## src/rtl/uart_pkg.sv

```systemverilog
// Shared UART definitions: transmitter/receiver FSM encoding, frame geometry
// and the sizing helper used by the baud, FIFO and transmitter blocks.
package uart_pkg;

    typedef enum logic [1:0] {
        ST_IDLE  = 2'd0,
        ST_START = 2'd1,
        ST_DATA  = 2'd2,
        ST_STOP  = 2'd3
    } uart_state_e;

    localparam int OVERSAMPLE_DEF = 16;
    localparam int FRAME_BITS     = 10;
    localparam int DATA_BITS      = 8;
    // System clocks per oversampling tick.
    localparam int BAUD_DIV       = 4;

    // Counter width able to hold 0..n-1 (never less than one bit).
    function automatic int cnt_width(input int n);
        return (n <= 2) ? 1 : $clog2(n);
    endfunction

endpackage

```

## src/rtl/uart_baud.sv

```systemverilog
// Oversampling tick generator: one-cycle enable every DIV system clocks.
// Shared by the UART receiver and transmitter so both run at the same rate.
module uart_baud
    import uart_pkg::*;
#(
    parameter int DIV = BAUD_DIV
) (
    input  logic clk,
    input  logic rst,
    output logic enable
);

    localparam int CW = cnt_width(DIV);

    logic [CW-1:0] div_q;
    logic [CW-1:0] div_d;
    logic          en_q;
    logic          en_d;

    always_comb begin
        div_d = div_q + 1'b1;
        en_d  = 1'b0;
        if (div_q == CW'(DIV - 1)) begin
            div_d = '0;
            en_d  = 1'b1;
        end
    end

    always_ff @(posedge clk or posedge rst) begin
        if (rst) begin
            div_q <= '0;
            en_q  <= 1'b0;
        end else begin
            div_q <= div_d;
            en_q  <= en_d;
        end
    end

    assign enable = en_q;

endmodule

```

## src/rtl/uart_tx_fifo.sv

```systemverilog
// Circular byte FIFO for the UART transmitter. Push is ignored while full,
// pop is ignored while empty; full/empty derive from the registered count.
module uart_tx_fifo
    import uart_pkg::*;
#(
    parameter int DEPTH = 4,
    parameter int WIDTH = 8
) (
    input  logic                         clk,
    input  logic                         rst_n,
    input  logic                         push,
    input  logic                         pop,
    input  logic [WIDTH-1:0]             din,
    output logic [WIDTH-1:0]             dout,
    output logic [cnt_width(DEPTH):0]    count,
    output logic                         full,
    output logic                         empty
);

    localparam int AW = cnt_width(DEPTH);

    logic [WIDTH-1:0] mem_q [DEPTH];
    logic [AW-1:0]    rd_q;
    logic [AW-1:0]    rd_d;
    logic [AW-1:0]    wr_q;
    logic [AW-1:0]    wr_d;
    logic [AW:0]      cnt_q;
    logic [AW:0]      cnt_d;
    logic             do_push;
    logic             do_pop;

    assign full    = (cnt_q == (AW+1)'(DEPTH));
    assign empty   = (cnt_q == '0);
    assign do_push = push && !full;
    assign do_pop  = pop && !empty;

    // Pointers wrap for free because DEPTH is a power of two.
    always_comb begin
        rd_d  = rd_q;
        wr_d  = wr_q;
        cnt_d = cnt_q;
        if (do_push) begin
            wr_d = wr_q + 1'b1;
        end
        if (do_pop) begin
            rd_d = rd_q + 1'b1;
        end
        case ({do_push, do_pop})
            2'b10:   cnt_d = cnt_q + 1'b1;
            2'b01:   cnt_d = cnt_q - 1'b1;
            default: cnt_d = cnt_q;
        endcase
    end

    always_ff @(posedge clk or negedge rst_n) begin
        if (!rst_n) begin
            rd_q  <= '0;
            wr_q  <= '0;
            cnt_q <= '0;
        end else begin
            rd_q  <= rd_d;
            wr_q  <= wr_d;
            cnt_q <= cnt_d;
        end
    end

    always_ff @(posedge clk) begin
        if (do_push) begin
            mem_q[wr_q] <= din;
        end
    end

    assign dout  = mem_q[rd_q];
    assign count = cnt_q;

endmodule

```

## src/rtl/uart_tx0.sv

```systemverilog
// 8N1 UART transmitter: bytes enter a small FIFO on a write strobe and are
// shifted out LSB first, one bit per OVERSAMPLE baud ticks, frames back to back.
module uart_tx0
    import uart_pkg::*;
#(
    parameter int FIFO_DEPTH = 4,
    parameter int OVERSAMPLE = OVERSAMPLE_DEF
) (
    input  logic       clk,
    input  logic       rst,
    input  logic [7:0] din_byte,
    input  logic       din_byte_wr,
    output logic       full,
    output logic       overflow,
    output logic       ser_out,
    output logic       busy,
    output logic       tx_done
);

    localparam int SW = cnt_width(OVERSAMPLE);
    localparam int FW = cnt_width(FIFO_DEPTH);

    logic                  tick;
    logic [7:0]            fifo_dout;
    logic [FW:0]           fifo_count;
    logic                  fifo_full;
    logic                  fifo_empty;
    logic                  pop;

    uart_state_e           state_q;
    uart_state_e           state_d;
    logic [7:0]            shift_q;
    logic [7:0]            shift_d;
    logic [SW-1:0]         samp_q;
    logic [SW-1:0]         samp_d;
    logic [2:0]            bit_q;
    logic [2:0]            bit_d;
    logic                  ser_q;
    logic                  ser_d;
    logic                  done_q;
    logic                  done_d;
    logic                  ovf_q;
    logic                  samp_last;

    uart_baud u_baud (
        .clk    (clk),
        .rst    (~rst),
        .enable (tick)
    );

    uart_tx_fifo #(
        .DEPTH (FIFO_DEPTH),
        .WIDTH (DATA_BITS)
    ) u_fifo (
        .clk   (clk),
        .rst_n (rst),
        .push  (din_byte_wr),
        .pop   (pop),
        .din   (din_byte),
        .dout  (fifo_dout),
        .count (fifo_count),
        .full  (fifo_full),
        .empty (fifo_empty)
    );

    assign samp_last = (samp_q == SW'(OVERSAMPLE - 1));

    always_comb begin
        state_d = state_q;
        shift_d = shift_q;
        samp_d  = samp_q;
        bit_d   = bit_q;
        ser_d   = ser_q;
        done_d  = 1'b0;
        pop     = 1'b0;
        if (tick) begin
            case (state_q)
                ST_IDLE: begin
                    ser_d = 1'b1;
                    if (!fifo_empty) begin
                        pop     = 1'b1;
                        shift_d = fifo_dout;
                        samp_d  = '0;
                        bit_d   = '0;
                        ser_d   = 1'b0;
                        state_d = ST_START;
                    end
                end
                ST_START: begin
                    samp_d = samp_q + 1'b1;
                    if (samp_last) begin
                        samp_d  = '0;
                        bit_d   = '0;
                        ser_d   = shift_q[0];
                        state_d = ST_DATA;
                    end
                end
                ST_DATA: begin
                    samp_d = samp_q + 1'b1;
                    if (samp_last) begin
                        samp_d = '0;
                        if (bit_q == 3'd7) begin
                            ser_d   = 1'b1;
                            state_d = ST_STOP;
                        end else begin
                            // Present the next bit now so the line changes on this tick.
                            shift_d = shift_q >> 1;
                            ser_d   = shift_q[1];
                            bit_d   = bit_q + 1'b1;
                        end
                    end
                end
                ST_STOP: begin
                    samp_d = samp_q + 1'b1;
                    if (samp_last) begin
                        samp_d = '0;
                        done_d = 1'b1;
                        if (!fifo_empty) begin
                            pop     = 1'b1;
                            shift_d = fifo_dout;
                            bit_d   = '0;
                            ser_d   = 1'b0;
                            state_d = ST_START;
                        end else begin
                            ser_d   = 1'b1;
                            state_d = ST_IDLE;
                        end
                    end
                end
            endcase
        end
    end

    // The line register resets to idle-high asynchronously so a reset mid-frame
    // releases the line at once.
    always_ff @(posedge clk or negedge rst) begin
        if (!rst) begin
            state_q <= ST_IDLE;
            samp_q  <= '0;
            bit_q   <= '0;
            ser_q   <= 1'b1;
            done_q  <= 1'b0;
            ovf_q   <= 1'b0;
        end else begin
            state_q <= state_d;
            samp_q  <= samp_d;
            bit_q   <= bit_d;
            ser_q   <= ser_d;
            done_q  <= done_d;
            ovf_q   <= din_byte_wr && fifo_full;
        end
    end

    always_ff @(posedge clk) begin
        shift_q <= shift_d;
    end

    assign full     = fifo_full;
    assign overflow = ovf_q;
    assign ser_out  = ser_q;
    assign busy     = (state_q != ST_IDLE) || (fifo_count != '0);
    assign tx_done  = done_q;

endmodule

```

## config.mk

```make
export PLATFORM = ihp-sg13g2
export DESIGN_NAME = uart_tx0
export DESIGN_NICKNAME = d
export VERILOG_FILES = /design/src/rtl/uart_pkg.sv /design/src/rtl/uart_baud.sv /design/src/rtl/uart_tx_fifo.sv /design/src/rtl/uart_tx0.sv
export SDC_FILE = /design/constraint.sdc
export NUM_CORES = 1
export LEC_CHECK = 0
export BUFFER_PORTS_ARGS = -buffer_cell sg13g2_buf_2
export CORE_MARGIN = 20
export CORE_UTILIZATION = 46
export DETAILED_ROUTE_END_ITERATION = 12
export GPL_TIMING_DRIVEN = 0
export MAX_ROUTING_LAYER = Metal4
export PLACE_DENSITY_LB_ADDON = 0.1
export SYNTH_ARGS = -nofsm -noshare
export SYNTH_HDL_FRONTEND = slang
export SYNTH_SLANG_ARGS = --single-unit
```

## constraint.sdc

```tcl
create_clock -name clk -period 1.2 [get_ports clk]
set_input_delay 0.24 -clock clk [delete_from_list [all_inputs] [get_ports clk]]
set_output_delay 0.24 -clock clk [all_outputs]
set_load 0.01 [all_outputs]
```

==> results.sh, run 1 <==
export IMPL_critPathRequiredTime_ns=0.96
export IMPL_fmax_mhz=882
export IMPL_drv_cap=0
export IMPL_syn_avg_cell_area_sq_um=22.0
export IMPL_boundaryPins=16
export IMPL_dpl_hpwl_microns=5500
export IMPL_ys_ff_latch=62
export IMPL_fin_crit_ns=1.13
export IMPL_synth_cell_type_count=31
export IMPL_finalSetupTns_ns=0
export IMPL_end_kind="output pin"
export IMPL_rows=27
export IMPL_final_hold_viol_count=0
export IMPL_cp_slowest_cell="dfrbpq_1"
export IMPL_leakage_uw=0.326
export IMPL_chipHeight_microns=147
export IMPL_die_area_sq_um=21600
export IMPL_violations="fanout limit"
export IMPL_critPathKind="register to output pin"
export IMPL_crit_fanout=8
export IMPL_critPathLaunchType="register"
export IMPL_routabilityCongestion=0.570
export IMPL_core_sq_um=10900
export IMPL_slew_headroom=0.905
export IMPL_initial_core_util=0.484
export IMPL_cts_max_path_buffers=2
export IMPL_hold_ws_ns=0.0948
export IMPL_tightest_slew_ns=0.238
export IMPL_cp_arrival_ns=0.89
export IMPL_antenna_found_initial=0
export IMPL_drive_above_1_share=0.190
export IMPL_ir_drop_mv=11.3
export IMPL_routedWlPerCell_microns=23.4
export IMPL_period_share=0.945
export IMPL_via_per_inst=5.80
export IMPL_skew_ns=0.00233
export IMPL_drv_fanout=1
export IMPL_gr_usage_metal3=0.0873
export IMPL_gr_usage_metal4=0
export IMPL_nets=342
export IMPL_cts_sinks=62
export IMPL_fin_ws_ns=0.0665
export IMPL_cts_inserted_buffers=17
export IMPL_drv_slew=0
export IMPL_holdBufCountCts=0
export IMPL_drc=0
export IMPL_postRouteAntennaNets=0
export IMPL_syn_inst=239
export IMPL_grt_overflow=0
export IMPL_powerDensity_nw_per_um2=1280
export IMPL_crit_top_cell="buf_8"
export IMPL_grt_max_degree=17
export IMPL_num_vias=1919
export IMPL_synth_area_sq_um=5270
export IMPL_drt_first_pass_iters=4
export IMPL_area_growth_pct=20.7
export IMPL_min_path_type="input port to register"
export IMPL_io_buffers=15
export IMPL_gr_usage_metal2=0.136
export IMPL_status="finished with violations"
export IMPL_drt_iter0_markers=95
export IMPL_grt_pass1_vias=2095
export IMPL_htreeDepth=4
export IMPL_cp_cell_sequence="buf_8, buf_8, nor2_2, nand2_1, buf_2"
export IMPL_tap_cells=0
export IMPL_dp_slack_ns=-0.188
export IMPL_grt_usage=0.0756
export IMPL_diodes=0
export IMPL_grt_pass1_wl_microns=12900
export IMPL_ys_warnings_count=1
export IMPL_gr_max_usage_layer="Metal2"
export IMPL_die_x_microns=147
export IMPL_fin_util=0.584
export IMPL_max_stage_delay_ns=0.18
export IMPL_synth_seq_area_share=0.577
export IMPL_routed_wl_microns=7750
export IMPL_setup_viol=0
export IMPL_cts_root_buf="buf_4"
export IMPL_cts_tree="done"
export IMPL_clock_latency_ns=0.33
export IMPL_clk_pin_slew_ns=0.03
==> through the flow <==
stage          std cells  instance area, sq um  total power (uW)
2_1_floorplan        278                  5550              5900
3_3_place_gp         293                  5690              6330
3_5_place_dp         301                  5740              6410
4_1_cts              326                  6260              8080
5_1_grt              331                  6360              8520
6_report             331                  6360              8120
==> flip-flops by register name, summed over array words and instances, names as in the netlist, 2 cells and up <==
signal,count
bit_q,3
state_q,2
u_baud.div_q,2
u_fifo.rd_q,2
u_fifo.wr_q,2
u_fifo.count,3
samp_q,4
shift_q,8
u_fifo.mem_q,32
==> final timing paths <==
path                                  from              end  slack (ns)  depth (start not counted)
min in group asynchronous              rst       state_q[1]        0.33                          2
min                            din_byte_wr         overflow        0.09                          2
max in group asynchronous              rst         bit_q[1]        0.57                          3
max                             state_q[1]             busy        0.07                          5
min reg2reg                u_baud.div_q[1]  u_baud.div_q[1]        0.27                          1
max reg2reg                      samp_q[3]       shift_q[4]        0.08                          5
==> cell usage after synthesis, drive strengths merged <==
| master | count | area share |
|---|---|---|
| a21o | 3 | 0.0072 |
| mux2 | 39 | 0.13 |
| inv | 17 | 0.018 |
| buf | 10 | 0.023 |
| and2 | 6 | 0.010 |
| nand3 | 9 | 0.016 |
| or3 | 1 | 0.0024 |
| nor2b | 1 | 0.0017 |
| xnor2 | 5 | 0.014 |
| o21ai | 15 | 0.026 |
| and4 | 1 | 0.0028 |
| nor3 | 7 | 0.012 |
| xor2 | 3 | 0.0083 |
| nor4 | 1 | 0.0041 |
| nand2b | 1 | 0.0017 |
| nand3b | 1 | 0.0024 |
| nand2 | 16 | 0.022 |
| or2 | 3 | 0.0055 |
| nand4 | 1 | 0.0021 |
| a221oi | 2 | 0.0055 |
| nor2 | 8 | 0.012 |
| a22oi | 9 | 0.019 |
| tiehi | 1 | 0.0014 |
| a21oi | 9 | 0.016 |
| dfrbpq | 62 | 0.58 |
| mux4 | 8 | 0.058 |
==> layout by cell type, fill, tap and decap left out, types with 2 or more instances in the layout <==
cell / count
nand2_1: 16
nor3_1: 6
xnor2_1: 5
nor2_1: 5
buf_2: 21
mux2_1: 39
nor2_2: 3
buf_1: 12
dfrbpq_2: 6
o21ai_1: 15
dfrbpq_1: 56
mux4_1: 8
buf_4: 6
a22oi_1: 9
tiehi: 40
or2_1: 2
a21oi_1: 8
and2_1: 6
a21o_1: 3
inv_1: 18
a221oi_1: 2
xor2_1: 3
buf_8: 22
nand3_1: 9
==> metal layers <==
metal / part of all wire / wire length, microns / up-vias
Metal4: 0.025 / 190 / 0
Metal2: 0.53 / 4130 / 835
Metal1: - / - / 1046
Metal5: 0 / 0 / -
Metal3: 0.44 / 3430 / 38
==> what timing repair did <==
item | CTS | global route
endpoints found under the setup margin | 33 | 35
gates resized for setup | 13 | 13
gates cloned | 0 | 0
pin swaps | 4 | 7
setup buffers | 7 | 5
==> worst max-delay path, delay by kind of cell, from the launching register on <==
kind	cells	cell delay [ns]
DFF	1	0.18
buffers and inverters	3	0.25
and+or+nand+nor	2	0.14
==> cell families after synthesis <==
kind of cell	share of synthesized area
multiplexers	0.192
flip-flops	0.577
XOR/XNOR	0.0220
buffers and inverters	0.0407
AND/OR/NAND/NOR	0.0944
AO/OA/AOI/OAI	0.0726
other	0.00138
==> area by class of cell <==
type / instances / area [sq um]
Fill cell: 553 / 4520
Sequential cell: 62 / 3050
Multi-Input combinational cell: 149 / 2030
Clock buffer: 17 / 392
Timing Repair Buffer: 35 / 368
Tie cell: 40 / 290
Buffer: 9 / 123
Inverter: 17 / 94.3
Clock inverter: 2 / 10.9
==> report_power, final <==
| part | switching [uW] | internal, uW |
|---|---|---|
| logic | 836 | 1250 |
| clock network | 560 | 1010 |
| registers | 398 | 4070 |
| total | 1790 | 6330 |
No activity file was read; power rests on OpenSTA's default activity.
==> run 2: changes to the inputs <==
--- a/config.mk
+++ b/config.mk
@@ -6,12 +6,14 @@
 export NUM_CORES = 1
 export LEC_CHECK = 0
 export BUFFER_PORTS_ARGS = -buffer_cell sg13g2_buf_2
+export CELL_PAD_IN_SITES_DETAIL_PLACEMENT = 0
+export CELL_PAD_IN_SITES_GLOBAL_PLACEMENT = 1
 export CORE_MARGIN = 20
 export CORE_UTILIZATION = 46
 export DETAILED_ROUTE_END_ITERATION = 12
 export GPL_TIMING_DRIVEN = 0
 export MAX_ROUTING_LAYER = Metal4
-export PLACE_DENSITY_LB_ADDON = 0.1
+export PLACE_DENSITY = 0.71
 export SYNTH_ARGS = -nofsm -noshare
 export SYNTH_HDL_FRONTEND = slang
 export SYNTH_SLANG_ARGS = --single-unit
==> run 2 against run 1 <==
  * The flow still finishes with violations (fanout limit)
  * Flip-flop and latch count is the same
  * Critical path depth is the same
  * Setup slack barely moved
  * Hold slack got worse by 0.0024 ns
  * First-iteration DRC count is 15% higher
  * Clock skew up 0.0019 ns
  * Cell count is 1.5% higher
  * Die area is the same
==> results.sh, run 2 (same netlist as run 1, synthesis figures left out) <==
export IMPL_fin_crit_ns=1.13
export IMPL_path_delay_family="buffers and inverters"
export IMPL_routedWlPerCell_microns=23.6
export IMPL_nets=347
export IMPL_critPathLaunchType="register"
export IMPL_dp_slack_ns=-0.246
export IMPL_cts_inserted_buffers=17
export IMPL_antenna_found_initial=0
export IMPL_via_per_inst=5.70
export IMPL_grt_pass1_wl_microns=12700
export IMPL_switching_power_uw=1790
export IMPL_wl_metal3_microns=3770
export IMPL_min_path_type="input port to register"
export IMPL_clock_latency_ns=0.33
export IMPL_cts_root_buf="buf_4"
export IMPL_tightest_slew_ns=0.290
export IMPL_final_cell_mix="dfrbpq_1, tiehi, mux2_1"
export IMPL_violations="fanout limit"
export IMPL_clkPwrFrac=0.195
export IMPL_largest_reg_flops=32
export IMPL_power_frac_seq=0.551
export IMPL_multi_input_area_sq_um=2040
export IMPL_period_share=0.945
export IMPL_p_comb_frac=0.254
export IMPL_cts_max_path_buffers=2
export IMPL_drt_first_pass_iters=4
export IMPL_end_kind="output pin"
export IMPL_skew_ns=0.00426
export IMPL_max_stage_delay_ns=0.18
export IMPL_status="finished with violations"
export IMPL_routabilityCongestion=0.586
export IMPL_chipHeight_microns=147
export IMPL_drt_iter0_markers=109
export IMPL_wl_metal4_microns=160
export IMPL_grt_pass1_vias=2076
export IMPL_cts_tree="done"
export IMPL_powerDensity_nw_per_um2=1270
export IMPL_rows=27
export IMPL_num_vias=1914
export IMPL_metal2_length_microns=3990
export IMPL_io_buffers=15
export IMPL_fin_ws_ns=0.0663
export IMPL_ir_drop_mv=10.3
export IMPL_path_buf_inv=3
export IMPL_area_growth_pct=21.5
export IMPL_fin_total_pwr_uw=8110
export IMPL_core_sq_um=10900
export IMPL_setup_viol=0
export IMPL_dpl_hpwl_microns=5430
export IMPL_finalSetupTns_ns=0
export IMPL_fmax_mhz=882
export IMPL_drv_fanout=1
export IMPL_drive_above_1_share=0.185
export IMPL_grt_max_degree=17
export IMPL_drv_slew=0
export IMPL_critPathRequiredTime_ns=0.96
export IMPL_diodes=0
export IMPL_cp_cell_sequence="buf_8, buf_8, nor2_2, nand2_1, buf_2"
export IMPL_slew_headroom=0.884
export IMPL_boundaryPins=16
export IMPL_final_cells=336
export IMPL_postRouteAntennaNets=0
export IMPL_htreeDepth=4
export IMPL_holdBufCountCts=0
export IMPL_top_register="u_fifo.mem_q"
export IMPL_dp_cells=302
export IMPL_final_seq_area_sq_um=3040
export IMPL_drc=0
export IMPL_leakage_uw=0.320
export IMPL_clk_pin_slew_ns=0.03
export IMPL_cp_slowest_cell="dfrbpq_1"
export IMPL_grt_usage=0.0748
export IMPL_fin_util=0.588
export IMPL_routed_wl_microns=7920
export IMPL_switching_share=0.220
export IMPL_crit_fanout=8
export IMPL_final_hold_viol_count=0
export IMPL_final_common_cell="dfrbpq_1"
export IMPL_reg_top3="u_fifo.mem_q: 32 flops, shift_q: 8 flops, samp_q: 4 flops"
export IMPL_initial_core_util=0.484
export IMPL_cp_arrival_ns=0.89
export IMPL_p_int_uw=6330
export IMPL_cts_sinks=62
export IMPL_drv_cap=0
export IMPL_crit_top_cell="buf_8"
export IMPL_die_x_microns=147
export IMPL_critPathKind="register to output pin"
export IMPL_die_area_sq_um=21600
export IMPL_grt_overflow=0
export IMPL_fillers=569
export IMPL_tap_cells=0
-- run 2: timing repair --
item                       in CTS  in global routing
resized for setup              12                 14
setup endpoints to repair      43                 35
setup buffers                   7                  9
pin swaps                       5                  8
-- run 2: path summary, 6_finish.rpt --
path | from | to | slack (ns) | cells after the start
min in group asynchronous | rst | tx_done | 0.22 | 2
setup / recovery | state_q[1] | busy | 0.07 | 5
setup reg to reg | samp_q[0] | u_fifo.count[0] | 0.07 | 5
max in group asynchronous | rst | u_fifo.rd_q[1] | 0.67 | 3
hold / removal | din_byte_wr | overflow | 0.09 | 2
hold reg to reg | u_baud.div_q[0] | u_baud.div_q[0] | 0.27 | 1
-- run 2: through the flow --
| step | instance area (sq um) | hold slack, ns |
|---|---|---|
| 3_3_place_gp | 5690 | 0.256 |
| 4_1_cts | 6260 | 0.0833 |
| 3_5_place_dp | 5750 | 0.261 |
| 6_report | 6400 | 0.0923 |
| 2_1_floorplan | 5550 | 0.246 |
| 5_1_grt | 6400 | 0.0663 |
-- run 2: layer usage --
metal   vias up  global-route usage  share of wire
Metal4        0                   0          0.020
Metal2      834               0.125           0.50
Metal3       24              0.0932           0.48
Metal5        -                   -              0
Metal1     1056                   -              -
-- run 2: area by class of cell --
cell class / count / area share
Buffer: 9 / 0.0190
Clock buffer: 17 / 0.0613
Clock inverter: 2 / 0.00170
Inverter: 17 / 0.0147
Multi-Input combinational cell: 149 / 0.319
Sequential cell: 62 / 0.476
Tie cell: 40 / 0.0454
Timing Repair Buffer: 40 / 0.0632
-- run 2: power by group through the flow --
stage | clock network (uW) | logic, uW | registers [uW]
2_1_floorplan | 0 | 1560 | 4350
3_3_place_gp | 0 | 1850 | 4460
3_5_place_dp | 0 | 1900 | 4480
4_1_cts | 1620 | 1970 | 4460
5_1_grt | 1690 | 2250 | 4550
6_report | 1580 | 2060 | 4470
-- run 2: worst reg2reg max path: cells and delay by family (launching register included) --
kind	cells	stage delay (ns)
AOI/OAI and AO/OA	1	0.18
DFF	1	0.24
xor gates and xnor gates	1	0.11
and+or+nand+nor	3	0.47
==> run 3: changes to the inputs <==
--- a/config.mk
+++ b/config.mk
@@ -13,7 +13,7 @@
 export DETAILED_ROUTE_END_ITERATION = 12
 export GPL_TIMING_DRIVEN = 0
 export MAX_ROUTING_LAYER = Metal4
-export PLACE_DENSITY = 0.71
+export PLACE_DENSITY_LB_ADDON = 0.05
 export SYNTH_ARGS = -nofsm -noshare
 export SYNTH_HDL_FRONTEND = slang
 export SYNTH_SLANG_ARGS = --single-unit
==> run 3 against run 2 <==
  * The run still ends with fanout limit unresolved
  * Utilization is 0.22 points lower
  * Register-to-register slack hardly changed
  * Flip-flop and latch count stayed put
  * First-iteration DRC count is 34% lower
  * Power hardly changed
  * Fmax is 0.67% lower
  * Wire length is 1.0% higher
  * Via count is 0.47% lower
  * Clock power hardly changed
  * Critical endpoint unchanged
==> results.sh, run 3 (same netlist as run 1, synthesis figures left out) <==
export IMPL_grt_pass1_wl_microns=13000
export IMPL_diodes=0
export IMPL_grt_max_degree=17
export IMPL_rows=27
export IMPL_drv_fanout=1
export IMPL_slew_headroom=0.899
export IMPL_num_vias=1905
export IMPL_skew_ns=0.00519
export IMPL_switching_share=0.219
export IMPL_drt_iter0_markers=72
export IMPL_critPathRequiredTime_ns=0.96
export IMPL_ir_drop_mv=17.9
export IMPL_cts_sinks=62
export IMPL_critPathKind="register to output pin"
export IMPL_fin_crit_ns=1.14
export IMPL_min_path_type="input port to register"
export IMPL_routed_wl_microns=8000
export IMPL_postRouteAntennaNets=0
export IMPL_routabilityCongestion=0.582
export IMPL_clk_pin_slew_ns=0.03
export IMPL_grt_overflow=0
export IMPL_final_common_cell="dfrbpq_1"
export IMPL_cp_arrival_ns=0.90
export IMPL_p_comb_frac=0.255
export IMPL_top_register="u_fifo.mem_q"
export IMPL_largest_reg_flops=32
export IMPL_htreeDepth=4
export IMPL_via_per_inst=5.77
export IMPL_setup_viol=0
export IMPL_nets=341
export IMPL_end_kind="output pin"
export IMPL_powerDensity_nw_per_um2=1270
export IMPL_holdBufCountCts=0
export IMPL_p_int_uw=6330
export IMPL_drc=0
export IMPL_crit_fanout=8
export IMPL_fin_total_pwr_uw=8120
export IMPL_status="finished with violations"
export IMPL_power_frac_seq=0.552
export IMPL_io_buffers=15
export IMPL_critPathLaunchType="register"
export IMPL_tap_cells=0
export IMPL_cts_root_buf="buf_4"
export IMPL_die_area_sq_um=21600
export IMPL_die_x_microns=147
export IMPL_violations="fanout limit"
export IMPL_boundaryPins=16
export IMPL_cts_inserted_buffers=17
export IMPL_core_sq_um=10900
export IMPL_leakage_uw=0.323
export IMPL_antenna_found_initial=0
export IMPL_fmax_mhz=876
export IMPL_dpl_hpwl_microns=5570
export IMPL_clkPwrFrac=0.192
export IMPL_drv_cap=0
export IMPL_drv_slew=0
export IMPL_period_share=0.951
export IMPL_reg_top3="u_fifo.mem_q: 32 flops, shift_q: 8 flops, samp_q: 4 flops"
export IMPL_drive_above_1_share=0.209
export IMPL_final_hold_viol_count=0
export IMPL_drt_first_pass_iters=4
export IMPL_grt_pass1_vias=2084
export IMPL_fin_util=0.586
export IMPL_final_cell_mix="dfrbpq_1, tiehi, mux2_1"
export IMPL_chipHeight_microns=147
export IMPL_cts_tree="done"
export IMPL_area_growth_pct=21.0
export IMPL_grt_usage=0.0762
export IMPL_tightest_slew_ns=0.254
export IMPL_switching_power_uw=1780
export IMPL_routedWlPerCell_microns=24.2
export IMPL_cts_max_path_buffers=2
export IMPL_clock_latency_ns=0.33
export IMPL_initial_core_util=0.484
==> run 3: cell count changes in the layout (fill, tap and decap cells not counted), moves of 2 or more <==
cell	delta
dfrbpq_2	+4
nand2_2	+2
and2_2	+2
and2_1	-2
nand2_1	-2
dfrbpq_1	-4
buf_1	-6
==> run 3: area by class of cell <==
| class | instances | area, sq um |
|---|---|---|
| fill | 560 | 4500 |
| sequential | 62 | 3050 |
| multi-input combinational | 149 | 2050 |
| clock buffer | 17 | 392 |
| timing repair buffer | 35 | 374 |
| tie | 40 | 290 |
| buffer | 8 | 114 |
| inverter | 17 | 94.3 |
| clock inverter | 2 | 10.9 |
==> run 3: critical path: stages, from the launching register on <==
cell	delay (ns)
dfrbpq_2	0.18
buf_8	0.07
buf_8	0.08
nor2_2	0.09
nand2_2	0.06
buf_2	0.09
==> run 3: per-layer routing <==
layer   routed length, microns  up-vias  track usage
Metal1                       -     1044            -
Metal2                    4340      851        0.133
Metal3                    3640       10       0.0908
Metal4                      26        0            0
Metal5                       0        -            -
==> run 3: power by group through the flow <==
| stage | Sequential, uW | Clock, uW | Combinational (uW) |
|---|---|---|---|
| floorplan | 4350 | 0 | 1560 |
| global placement | 4450 | 0 | 1860 |
| detailed placement | 4470 | 0 | 1920 |
| CTS | 4460 | 1600 | 2000 |
| finish | 4480 | 1560 | 2070 |
| global route | 4560 | 1690 | 2270 |
==> run 3: path summary, 6_finish.rpt <==
check | startpoint | to | slack [ns] | cells past startpoint
min in group asynchronous | rst | tx_done | 0.20 | 2
hold reg to reg | u_baud.div_q[1] | u_baud.div_q[1] | 0.27 | 1
max in group asynchronous | rst | ser_out | 0.69 | 3
setup / recovery | state_q[1] | busy | 0.06 | 5
hold / removal | din_byte_wr | overflow | 0.09 | 2
setup reg to reg | state_q[1] | shift_q[2] | 0.06 | 8
==> run 3: stage by stage <==
step	std cells	cell area (sq um)	TNS (ns)	hold slack (ns)	setup WS, ns
2_1_floorplan	278	5550	0	0.246	0.126
3_3_place_gp	293	5690	-2.14	0.256	-0.138
3_5_place_dp	302	5750	-4.25	0.262	-0.244
4_1_cts	326	6270	0	0.0739	0.00704
5_1_grt	330	6370	-0.0170	0.0725	-0.00869
6_report	330	6370	0	0.0898	0.0586
==> run 3: timing repair <==
action,4_1_cts,5_1_grt
gates resized for setup,14,18
setup endpoints to repair,41,27
setup buffers,7,4
pin swaps,5,8
